===== config.mk =====
export PLATFORM = asap7
export DESIGN_NAME = idu_pipe
export DESIGN_NICKNAME = d
export VERILOG_FILES = /design/src/rtl/idu_pipe.sv
export SDC_FILE = /design/constraint.sdc
export NUM_CORES = 1
export LEC_CHECK = 0
export BUFFER_PORTS_ARGS = -buffer_cell BUFx4_ASAP7_75t_R
export CAP_MARGIN = 5
export CORE_ASPECT_RATIO = 0.5
export CORE_MARGIN = 2
export CORE_UTILIZATION = 52
export CORNER = WC
export CTS_BUF_LIST = BUFx8_ASAP7_75t_R BUFx16f_ASAP7_75t_R
export CTS_CLUSTER_SIZE = 10
export DETAILED_ROUTE_END_ITERATION = 16
export PLACE_DENSITY = 0.88
export SLEW_MARGIN = 20
export SYNTH_ARGS = -nofsm -noshare
export SYNTH_HDL_FRONTEND = slang
export SYNTH_SLANG_ARGS = --single-unit

===== constraint.sdc =====
# times in ps, capacitances in fF
create_clock -name clk -period 550 [get_ports clk]
set_input_delay 27.5 -clock clk [delete_from_list [all_inputs] [get_ports clk]]
set_output_delay 27.5 -clock clk [all_outputs]
set_load 5 [all_outputs]

===== src/rtl/idu_pipe.sv =====
// idu_pipe: registered RV32I/M decode stage with an output register plus one skid entry.
// Compile with IDU_MEXT_EN defined to decode the M extension (opc 39-46).
module idu_pipe #(
    parameter int XLEN      = 32,
    parameter int NR_INST   = 46,
    parameter int OPC_WIDTH = $clog2(NR_INST + 1)
) (
    input  logic                 clk,
    input  logic                 rst,
    input  logic                 flush,
    input  logic                 in_valid,
    output logic                 in_ready,
    input  logic [31:0]          in_inst,
    input  logic [XLEN-1:0]      in_pc,
    output logic                 out_valid,
    input  logic                 out_ready,
    output logic [OPC_WIDTH-1:0] out_opc,
    output logic [4:0]           out_rd,
    output logic [4:0]           out_rs1,
    output logic [4:0]           out_rs2,
    output logic [XLEN-1:0]      out_imm,
    output logic [XLEN-1:0]      out_pc,
    output logic                 out_illegal
);

    typedef enum logic [2:0] {
        FMT_R, FMT_I, FMT_SH, FMT_S, FMT_B, FMT_U, FMT_J
    } fmt_e;

    typedef struct packed {
        logic [OPC_WIDTH-1:0] opc;
        logic [4:0]           rd;
        logic [4:0]           rs1;
        logic [4:0]           rs2;
        logic [XLEN-1:0]      imm;
        logic [XLEN-1:0]      pc;
        logic                 illegal;
    } beat_t;

    function automatic logic [OPC_WIDTH-1:0] op(input int n);
        return OPC_WIDTH'(n);
    endfunction

    logic [6:0] opcode;
    logic [2:0] f3;
    logic [6:0] f7;

    assign opcode = in_inst[6:0];
    assign f3     = in_inst[14:12];
    assign f7     = in_inst[31:25];

    logic signed [11:0] imm_i12;
    logic signed [11:0] imm_s12;
    logic signed [12:0] imm_b13;
    logic signed [31:0] imm_u32;
    logic signed [20:0] imm_j21;

    assign imm_i12 = in_inst[31:20];
    assign imm_s12 = {in_inst[31:25], in_inst[11:7]};
    assign imm_b13 = {in_inst[31], in_inst[7], in_inst[30:25], in_inst[11:8], 1'b0};
    assign imm_u32 = {in_inst[31:12], 12'b0};
    assign imm_j21 = {in_inst[31], in_inst[19:12], in_inst[20], in_inst[30:21], 1'b0};

    logic [OPC_WIDTH-1:0] dec_opc;
    fmt_e                 dec_fmt;
    logic                 dec_illegal;
    logic [XLEN-1:0]      dec_imm;
    beat_t                dec_beat;

    // Class lookup: any encoding not matched below leaves opc at 0 (illegal).
    always_comb begin
        dec_opc = '0;
        dec_fmt = FMT_R;
        case (opcode)
            7'b0110011: begin
                dec_fmt = FMT_R;
                if (f7 == 7'h00) begin
                    case (f3)
                        3'd0: dec_opc = op(1);
                        3'd1: dec_opc = op(6);
                        3'd2: dec_opc = op(9);
                        3'd3: dec_opc = op(10);
                        3'd4: dec_opc = op(3);
                        3'd5: dec_opc = op(7);
                        3'd6: dec_opc = op(4);
                        default: dec_opc = op(5);
                    endcase
                end else if (f7 == 7'h20) begin
                    if (f3 == 3'd0)      dec_opc = op(2);
                    else if (f3 == 3'd5) dec_opc = op(8);
                end
`ifdef IDU_MEXT_EN
                else if (f7 == 7'h01) begin
                    dec_opc = op(39) + OPC_WIDTH'(f3);
                end
`else
                else begin
                    dec_opc = '0;
                end
`endif
            end
            7'b0010011: begin
                dec_fmt = FMT_I;
                case (f3)
                    3'd0: dec_opc = op(11);
                    3'd4: dec_opc = op(12);
                    3'd6: dec_opc = op(13);
                    3'd7: dec_opc = op(14);
                    3'd2: dec_opc = op(18);
                    3'd3: dec_opc = op(19);
                    3'd1: begin
                        dec_fmt = FMT_SH;
                        if (f7 == 7'h00) dec_opc = op(15);
                    end
                    default: begin
                        dec_fmt = FMT_SH;
                        if (f7 == 7'h00)      dec_opc = op(16);
                        else if (f7 == 7'h20) dec_opc = op(17);
                    end
                endcase
            end
            7'b0000011: begin
                dec_fmt = FMT_I;
                case (f3)
                    3'd0:    dec_opc = op(20);
                    3'd1:    dec_opc = op(21);
                    3'd2:    dec_opc = op(22);
                    3'd4:    dec_opc = op(23);
                    3'd5:    dec_opc = op(24);
                    default: dec_opc = '0;
                endcase
            end
            7'b0100011: begin
                dec_fmt = FMT_S;
                case (f3)
                    3'd0:    dec_opc = op(25);
                    3'd1:    dec_opc = op(26);
                    3'd2:    dec_opc = op(27);
                    default: dec_opc = '0;
                endcase
            end
            7'b1100011: begin
                dec_fmt = FMT_B;
                case (f3)
                    3'd0:    dec_opc = op(28);
                    3'd1:    dec_opc = op(29);
                    3'd4:    dec_opc = op(30);
                    3'd5:    dec_opc = op(31);
                    3'd6:    dec_opc = op(32);
                    3'd7:    dec_opc = op(33);
                    default: dec_opc = '0;
                endcase
            end
            7'b1101111: begin
                dec_fmt = FMT_J;
                dec_opc = op(34);
            end
            7'b1100111: begin
                dec_fmt = FMT_I;
                if (f3 == 3'd0) dec_opc = op(35);
            end
            7'b0110111: begin
                dec_fmt = FMT_U;
                dec_opc = op(36);
            end
            7'b0010111: begin
                dec_fmt = FMT_U;
                dec_opc = op(37);
            end
            7'b1110011: begin
                dec_fmt = FMT_I;
                if (in_inst == 32'h0000_0073 || in_inst == 32'h0010_0073) dec_opc = op(38);
            end
            default: begin
                dec_opc = '0;
                dec_fmt = FMT_R;
            end
        endcase
    end

    assign dec_illegal = (dec_opc == '0);

    always_comb begin
        dec_imm = '0;
        if (!dec_illegal) begin
            case (dec_fmt)
                FMT_I:   dec_imm = XLEN'(imm_i12);
                FMT_SH:  dec_imm = XLEN'(in_inst[24:20]);
                FMT_S:   dec_imm = XLEN'(imm_s12);
                FMT_B:   dec_imm = XLEN'(imm_b13);
                FMT_U:   dec_imm = XLEN'(imm_u32);
                FMT_J:   dec_imm = XLEN'(imm_j21);
                default: dec_imm = '0;
            endcase
        end
    end

    always_comb begin
        dec_beat.opc     = dec_opc;
        dec_beat.rd      = in_inst[11:7];
        dec_beat.rs1     = in_inst[19:15];
        dec_beat.rs2     = in_inst[24:20];
        dec_beat.imm     = dec_imm;
        dec_beat.pc      = in_pc;
        dec_beat.illegal = dec_illegal;
    end

    // Output register + skid entry; in_ready is low exactly while the skid holds a beat.
    logic  out_valid_q, out_valid_d;
    logic  skid_valid_q, skid_valid_d;
    beat_t out_q, out_d;
    beat_t skid_q, skid_d;
    logic  in_fire;
    logic  out_held;

    assign in_ready = ~skid_valid_q;
    assign in_fire  = in_valid & in_ready;
    assign out_held = out_valid_q & ~out_ready;

    always_comb begin
        out_valid_d  = out_valid_q;
        skid_valid_d = skid_valid_q;
        out_d        = out_q;
        skid_d       = skid_q;
        if (flush) begin
            out_valid_d  = 1'b0;
            skid_valid_d = 1'b0;
        end else if (out_held) begin
            if (in_fire) begin
                skid_d       = dec_beat;
                skid_valid_d = 1'b1;
            end
        end else if (skid_valid_q) begin
            out_d        = skid_q;
            out_valid_d  = 1'b1;
            skid_valid_d = 1'b0;
        end else if (in_fire) begin
            out_d       = dec_beat;
            out_valid_d = 1'b1;
        end else begin
            out_valid_d = 1'b0;
        end
    end

    always_ff @(posedge clk or posedge rst) begin
        if (rst) begin
            out_valid_q  <= 1'b0;
            skid_valid_q <= 1'b0;
            out_q        <= '0;
        end else begin
            out_valid_q  <= out_valid_d;
            skid_valid_q <= skid_valid_d;
            out_q        <= out_d;
        end
    end

    // Skid payload is only observed through skid_valid_q, so it needs no reset.
    always_ff @(posedge clk) begin
        skid_q <= skid_d;
    end

    assign out_valid   = out_valid_q;
    assign out_opc     = out_q.opc;
    assign out_rd      = out_q.rd;
    assign out_rs1     = out_q.rs1;
    assign out_rs2     = out_q.rs2;
    assign out_imm     = out_q.imm;
    assign out_pc      = out_q.pc;
    assign out_illegal = out_q.illegal;

endmodule


==> results of run 1 <==
-- how the worst max path moves through the flow --
stage	from	cells past startpoint	endpoint
5_1_grt	in_inst[15]	11	out_imm[7]
3_3_place_gp	in_inst[15]	10	out_imm[8]
2_1_floorplan	in_inst[4]	11	out_imm[5]
3_5_place_dp	in_inst[28]	10	out_imm[7]
6_report	in_inst[15]	11	out_imm[7]
4_1_cts	skid_valid_q	3	in_ready
-- state kept, by name (all words and copies together), names as in the netlist --
register,flops
out_illegal,1
out_imm,32
out_opc,6
out_pc,32
out_rd,5
out_rs1,5
out_rs2,5
out_valid,1
skid_q,86
skid_valid_q,1
-- critical path: stages --
cell	delay, ps
BUFx2	24
BUFx4	39
OR4x1	60
OR5x1	82
OR5x1	84
AND4x1	32
OA211x2	54
AND5x1	44
BUFx6f	42
OR4x1	66
AOI22x1	24
-- repair_timing --
action                     in CTS  in global routing
pin swaps                       0                  0
gates cloned                    0                  0
setup buffers                   0                  0
hold buffers                   94                  2
hold endpoints to repair      153                  2
gates resized for setup         1                  0
setup endpoints to repair       1                  1
-- synth_stat cells (5+ instances only) --
master | instances | area share (%)
BUFx2 | 64 | 3.6
OR2x2 | 13 | 0.87
NOR2x1 | 59 | 4.0
AOI211x1 | 8 | 1.1
INVx1 | 124 | 4.2
DFFASRHQNx1 | 88 | 26
OR5x1 | 5 | 0.45
DFFHQNx1 | 86 | 19
AO21x2 | 10 | 0.78
OA211x2 | 59 | 5.3
OR4x1 | 22 | 1.7
AO22x1 | 5 | 0.50
AND2x2 | 19 | 1.3
NAND2x1 | 92 | 6.2
AO21x1 | 106 | 7.1
OR3x1 | 35 | 2.4
AOI22x1 | 7 | 0.78
OA21x2 | 30 | 2.4
OAI21x1 | 31 | 2.8
AOI21x1 | 61 | 5.5
AND4x1 | 5 | 0.39
-- cells by family (layout without fill, tap and decap cells) --
group,count (synthesis),count (layout)
buffers and inverters,199,480
other,1,88
xor gates and xnor gates,1,1
AOI/OAI and AO/OA,326,326
adders and majority gates,1,1
and+or+nand+nor,264,264
DFF,174,174
-- report_power, final --
group / switching [mW] / total (mW) / internal, mW
sequential: 0.0372 / 0.389 / 0.352
clock: 0.120 / 0.312 / 0.191
combinational: 0.119 / 0.234 / 0.113
total: 0.276 / 0.935 / 0.656
-- cell type report --
cell class,instances,area [sq um]
clock buffer,22,6.18
clock inverter,10,0.729
fill,1060,74.7
inverter,125,5.54
multi-input combinational,592,60.2
sequential,174,58.4
tap,80,2.33
tie,88,3.85
timing repair buffer,323,28.9
-- placed cells by master, fill, tap and decap left out, drive strengths merged, types with 7 or more instances in the layout --
master	netlist	routed
NOR2	60	60
AND2	20	20
DFFASRHQN	88	88
OR5	7	7
NAND2	92	92
OR3	35	35
AOI21	61	61
BUF	74	345
OR2	13	13
INV	125	135
OA211	59	59
AOI211	8	8
DFFHQN	86	86
OR4	24	24
AOI22	7	7
OA21	30	30
AO21	116	116
TIEHI	1	88
OAI21	31	31
-- per-layer routing --
metal / vias up / wire, um / global-route usage [%]
M1: 3876 / - / -
M2: 5680 / 992 / 19.4
M3: 861 / 1680 / 21.2
M4: 158 / 357 / 2.37
M5: 0 / 135 / 2.66
M6: 0 / 0 / 0
M7: - / 0 / 0
==> flow_summary.toml, run 1 <==
[drt]
drc = 0
drt_pass1_iterations = 4
dr_total_vias = 10600
wl_per_cell_um = 2.24
drt-total-wl_um = 3170
viasPerCell = 7.48
antenna_left = 0
drtIter0Drc = 268

[synth]
seq_area_frac_synth_pct = 44.9
syn_avg_cell_area_sq_um = 0.135
syn_area_sq_um = 130
synthCells = 966
synth-xor-area-share_pct = 0.123
synthAdderAreaFrac_pct = 0.101
synth_cell_types = 39
synthArstFlopShare_pct = 50.6
synth_comb_area_leader = "compound AO/OA/AOI/OAI gates"
synth.yosys.warnings = 1
synth_flop_cell = "DFFASRHQNx1"
ys_ff_latch = 174
synth_simple_gate_area_share_pct = 18.5
synth-compound-area-share_pct = 27.5

[timing]
hold_viol = 1
max_freq_mhz = 1930
period_needed_ps = 519
slew_headroom_pct = 19.6
whs_ps = -0.830
rsz0062_at_grt = "no"
tns_ps = 0
fin_ws_ps = 30.8
setup_viol = 0
clock_skew_ps = 8.53
drv_slew = 0
tightest_slew_ps = 257
period_share_pct = 94.4

[die]
die_w_um = 26.4
core_sq_um = 241
io_pins = 157
start_util_pct = 54.1
die_h_um = 15.2
die-area_sq_um = 401
num_rows = 40

[cts]
clk_latency_ps = 112
path_clk_slew_ps = 19
clock_path_buffers = 2
h-tree-depth = 4
cts-root-buf = "BUFx8"
cts_tree = "done"
clock-sinks = 174
cts_made_buffers = 17

[final_layout]
nets = 1390
fin_area_sq_um = 166
fin_cells = 1414
final_util_pct = 69.0
area_delta_synth_final_pct = 27.6
n_antenna_cell = 0
drive_above_1_share_pct = 37.9

[critical_path]
cp_max_fo = 22
reg2reg_from = "out_valid"
end_kind = "register"
reg2reg_to = "skid_q[22]"
arrival_ps = 585
rrSetupSlack_ps = 96
path_class = "in2reg"
worstSetupStartpointType = "input port"
critical_path_required_ps = 616
ff2ff_path_depth = 5

[global_route]
grt_max_degree = 100
overflow = 0
grt_pass1_vias = 9820
grt_first_pass_wirelength_um = 5000
grt_usage_pct = 9.45

[outcome]
violations = "negative hold slack"
status = "complete, but fails checks"

[place]
dpl.hpwl_um = 2200
dpl-instance-area_sq_um = 152
pre_cts_slack_ps = -42.5
place.gp.congestion = 0.563
io_buffer_count = 156
dp_cells = 1287

[worst_hold_path]
holdCritPathClass = "in2async"

[run]
cap_violations = 0

[pwr]
power_density_nw_per_um2 = 5620
irDropWorstVdd_mv = 3.20
power_mw = 0.935
p_leak_nw = 1930
(Power assumes the default switching activity.)
==> inputs of run 2 (changes only) <==
--- a/config.mk
+++ b/config.mk
@@ -9,12 +9,12 @@
 export CAP_MARGIN = 5
 export CORE_ASPECT_RATIO = 0.5
 export CORE_MARGIN = 2
-export CORE_UTILIZATION = 52
+export CORE_UTILIZATION = 45
 export CORNER = WC
 export CTS_BUF_LIST = BUFx8_ASAP7_75t_R BUFx16f_ASAP7_75t_R
 export CTS_CLUSTER_SIZE = 10
 export DETAILED_ROUTE_END_ITERATION = 16
-export PLACE_DENSITY = 0.88
+export PLACE_DENSITY = 0.8
 export SLEW_MARGIN = 20
 export SYNTH_ARGS = -nofsm -noshare
 export SYNTH_HDL_FRONTEND = slang
==> run 2 against run 1 <==
Net effect: the run now ends clean; non-clock buffer count fell by 3; first-iteration DRC count rose by 9.7%; register-to-register slack got worse by 20 ps; routed wire length barely moved; setup slack improved by 2.6 ps; clock skew rose by 1.7 ps; via count fell by 2.8%; hold slack improved by 8.1 ps; combinational power barely moved; largest power group unchanged; critical endpoint is now out_imm[9].
==> flow_summary.toml, run 2 (synthesized netlist as in run 1, its figures left out) <==
[outcome]
status = "completed"

[place]
place.gp.congestion = 0.648
pre_cts_slack_ps = -54.9
io_buffer_count = 156
dp_cells = 1285
dpl.hpwl_um = 2230

[pwr]
power_density_nw_per_um2 = 5680
irDropWorstVdd_mv = 3.22
p_leak_nw = 1940

[cts]
path_clk_slew_ps = 20
cts-root-buf = "BUFx8"
clock_path_buffers = 2
clk_latency_ps = 115
h-tree-depth = 4
clock-sinks = 174
cts_setup_buffers = 0
cts_made_buffers = 17
cts_tree = "done"
cts_resized = 0
cts_hold_buffers = 95

[die]
start_util_pct = 46.8
num_rows = 43
core_sq_um = 278
die-area_sq_um = 450
io_pins = 157
die_w_um = 28.1
die_h_um = 16.0

[critical_path]
path_depth = 11
cp_cell_sequence = "BUFx2, BUFx4, OR4x1, OR5x1, OR5x1, AND4x1, OA211x2, AND5x1, BUFx6f, OR4x1, AOI22x1"
end_kind = "register"
cp_slowest_cell = "OR5x1"
ff2ff_path_depth = 5
worstSetupStartpointType = "input port"
path_class = "in2reg"
cp_max_fo = 22
critPathTopFamily = "simple AND/OR/NAND/NOR gates"
critical_path_required_ps = 618
path_buf_inv = 3
arrival_ps = 585
max_stage_delay_ps = 85

[drt]
drt_pass1_iterations = 4
drt-total-wl_um = 3170
viasPerCell = 7.26
drc = 0
antenna_left = 0
drtIter0Drc = 294
dr_total_vias = 10300
wl_per_cell_um = 2.24

[global_route]
grt_pass1_vias = 9697
overflow = 0
grt_max_degree = 95
grt_usage_pct = 8.37
grt_first_pass_wirelength_um = 4970

[worst_hold_path]
whs_path_depth = 3
holdCritPathClass = "in2reg"

[final_layout]
n_antenna_cell = 0
most-common-layout-cells = "BUFx4, BUFx2, INVx1"
largest_reg_flops = 86
regMostFlops = "skid_q"
area_delta_synth_final_pct = 28.2
drive_above_1_share_pct = 37.7
fin_cells = 1417
final_util_pct = 60.0
nets = 1387
final_common_cell = "BUFx4"

[timing]
setup_viol = 0
rsz0062_at_grt = "no"
fin_ws_ps = 33.4
drv_slew = 0
max_freq_mhz = 1940
period_share_pct = 93.9
hold_viol = 0
period_needed_ps = 517
tightest_slew_ps = 224
clock_skew_ps = 10.2
slew_headroom_pct = 30.0

[run]
cap_violations = 0
-- run 2: area by class of cell --
class / instances / area (sq um)
fill: 1303 / 111
multi-input combinational: 592 / 60.2
sequential: 174 / 58.4
timing repair buffer: 320 / 29.0
clock buffer: 21 / 6.30
inverter: 125 / 5.54
tie: 88 / 3.85
tap: 86 / 2.51
clock inverter: 11 / 1.12
-- run 2: power by group --
group | internal, mW | switching (mW) | total (mW)
logic | 0.113 | 0.119 | 0.233
clock network | 0.199 | 0.128 | 0.327
registers | 0.352 | 0.0359 | 0.388
total | 0.664 | 0.283 | 0.948
-- run 2: layer usage --
layer | share of wire, % | routed length, um | track usage (%) | vias up
M1 | - | - | - | 3870
M2 | 31 | 988 | 16.4 | 5505
M7 | 0.13 | 4 | 0.100 | -
M3 | 53 | 1690 | 18.5 | 715
M5 | 5.7 | 182 | 3.29 | 4
M4 | 9.5 | 300 | 2.21 | 188
M6 | 0 | 0 | 0 | 2
-- run 2: final timing paths --
check / startpoint / endpoint / slack (ps)
setup / recovery: in_inst[11] / out_imm[9] / 33
hold / removal: in_valid / skid_q[64] / 7
setup reg to reg: skid_valid_q / out_imm[28] / 76
hold reg to reg: skid_q[38] / skid_q[38] / 75
max in group asynchronous: rst / out_imm[4] / 323
min in group asynchronous: rst / out_pc[8] / 15
-- run 2: worst min-delay path, cell delays in order --
cell	delay (ps)
BUFx4	37
AND4x1	40
AO21x1	37
-- run 2: through the flow --
| step | total power [mW] | hold WS [ps] | TNS [ps] | cell area, sq um |
|---|---|---|---|---|
| final | 0.948 | 7.30 | 0 | 167 |
| after global routing | 0.974 | 3.96 | 0 | 167 |
| after CTS | 0.949 | 0.707 | 0 | 166 |
| after detailed placement | 0.617 | 74.7 | -2324 | 152 |
| after global placement | 0.613 | 73.9 | -1795 | 152 |
| after floorplan | 0.548 | 35.9 | 0 | 134 |
==> inputs of run 3 (changes only) <==
--- a/config.mk
+++ b/config.mk
@@ -5,7 +5,6 @@
 export SDC_FILE = /design/constraint.sdc
 export NUM_CORES = 1
 export LEC_CHECK = 0
-export BUFFER_PORTS_ARGS = -buffer_cell BUFx4_ASAP7_75t_R
 export CAP_MARGIN = 5
 export CORE_ASPECT_RATIO = 0.5
 export CORE_MARGIN = 2
@@ -14,7 +13,9 @@
 export CTS_BUF_LIST = BUFx8_ASAP7_75t_R BUFx16f_ASAP7_75t_R
 export CTS_CLUSTER_SIZE = 10
 export DETAILED_ROUTE_END_ITERATION = 16
-export PLACE_DENSITY = 0.8
+export DONT_BUFFER_PORTS = 1
+export GPL_TIMING_DRIVEN = 0
+export PLACE_DENSITY = 0.74
 export SLEW_MARGIN = 20
 export SYNTH_ARGS = -nofsm -noshare
 export SYNTH_HDL_FRONTEND = slang
==> run 3 against run 2 <==
Net effect: combinational power down 6%; count of clock-buffer cells in the layout unchanged; fmax grew 0.80%; register-to-register slack got worse by 39 ps; global-route usage increased by 1.1 points; total power shrank 2.7%; final area down 4.5%; largest cell class unchanged.
==> flow_summary.toml, run 3 (synthesized netlist as in run 1, its figures left out) <==
[final_layout]
final_common_cell = "BUFx2"
final_util_pct = 57.3
nFillCells = 1299
fin_area_sq_um = 160
n_antenna_cell = 0
nets = 1351
drive_above_1_share_pct = 35.9
most-common-layout-cells = "BUFx2, INVx1, AO21x1"
multi_input_area_sq_um = 60.2
area_delta_synth_final_pct = 22.5
seq_area_sq_um = 58.4
largest_reg_flops = 86
regMostFlops = "skid_q"

[critical_path]
path_class = "reg2reg"
cp_max_fo = 10
end_kind = "register"
worstSetupStartpointType = "register"
critical_path_required_ps = 638
reg2reg_from = "skid_valid_q"
arrival_ps = 600
crit_path_start = "skid_valid_q"
rrSetupSlack_ps = 38
ff2ff_path_depth = 6
reg2reg_to = "skid_q[43]"

[timing]
hold_viol = 0
period_share_pct = 93.2
period_needed_ps = 512
rsz0062_at_grt = "no"
fin_ws_ps = 37.5
slew_headroom_pct = 52.2
max_freq_mhz = 1950
drv_slew = 0
setup_viol = 0
tightest_slew_ps = 153
clock_skew_ps = 8.25

[place]
io_buffer_count = 0
dpl-instance-area_sq_um = 138
pre_cts_slack_ps = -46.0
place.gp.congestion = 0.582
dpl.hpwl_um = 2520

[die]
io_pins = 157
die_h_um = 16.0
core_sq_um = 278
start_util_pct = 46.8
num_rows = 43
die-area_sq_um = 450
die_w_um = 28.1

[global_route]
grt_first_pass_wirelength_um = 5440
overflow = 0
grt_max_degree = 29
grt_usage_pct = 9.51
grt_pass1_vias = 9735

[drt]
dr_wl_m3_um = 1870
drc = 0
wl_per_cell_um = 2.62
dr_wl_m4_um = 389
drtIter0Drc = 235
dr_total_vias = 10600
antenna_left = 0
viasPerCell = 7.68
drt_pass1_iterations = 4
wl_m2_um = 1140
drt-total-wl_um = 3620

[cts]
clock_path_buffers = 2
clk_latency_ps = 115
cts_tree = "done"
cts-root-buf = "BUFx8"
cts_made_buffers = 17
h-tree-depth = 4
clock-sinks = 174
path_clk_slew_ps = 20

[worst_hold_path]
min_from = "in_pc[13]"
holdPathEnd = "skid_q[14]"
whs_path_depth = 4
holdCritPathClass = "in2reg"

[pwr]
irDropWorstVdd_mv = 3.22
p_leak_nw = 1780
power_density_nw_per_um2 = 5780

[run]
cap_violations = 0

[outcome]
status = "completed"
run 3: cell count changes in the layout (fill, tap and decap cells not counted), moves of 2 or more:
cell	change
BUFx4f	+3
BUFx5	-3
BUFx4	-156
BUFx3	-4
BUFx6f	-4
BUFx2	+125
BUFx12f	+2
run 3: final cells by class:
cell class / count / share of cell area [%]
inverters: 125 / 3.47
clock inverters: 9 / 0.439
clock buffers: 21 / 3.86
flip-flops and latches: 174 / 36.6
well taps: 86 / 1.57
tie cells: 88 / 2.41
plain buffers: 74 / 3.86
multi-input cells: 592 / 37.7
repair buffers: 210 / 10.0
run 3: worst max path at each step:
stage               cells past startpoint          end  slack, ps
floorplan                              11   out_imm[5]          1
global placement                       10  out_imm[26]        -46
detailed placement                     10  out_imm[25]        -46
CTS                                     6   skid_q[43]         44
global route                            6   skid_q[43]         30
finish                                  6   skid_q[43]         38
run 3: through the flow:
| stage | power, mW | cells | setup TNS [ps] | hold WS [ps] |
|---|---|---|---|---|
| floorplan | 0.548 | 1053 | 0 | 35.9 |
| global placement | 0.567 | 1139 | -4587 | 38.0 |
| detailed placement | 0.571 | 1142 | -2041 | 19.8 |
| CTS | 0.920 | 1378 | 0 | 0.0704 |
| global route | 0.947 | 1379 | 0 | 0.0504 |
| finish | 0.923 | 1379 | 0 | 2.22 |
run 3: critical path: stages, from the launching register on:
cell and delay [ps]:
DFFASRHQNx1 146, INVx1 64, OR5x1 73, BUFx2 51, BUFx2 65, OR4x1 70, OAI21x1 14
run 3: routing by layer:
metal  track usage [%]  vias up
M3                20.6      863
M5                3.40        2
M2                19.2     5740
M7                   0        -
M6                   0        0
M1                   -     3796
M4                2.84      191
run 3: repair_timing:
action,4_1_cts,5_1_grt
setup buffers,0,0
endpoints found under the hold margin,222,1
hold buffers,206,1
gates resized for setup,0,0
endpoints found under the setup margin,0,0
run 3: power breakdown:
part	leakage [nW]	switching (mW)	internal, mW
registers	472	0.0368	0.352
logic	1160	0.121	0.0968
clock network	144	0.123	0.192
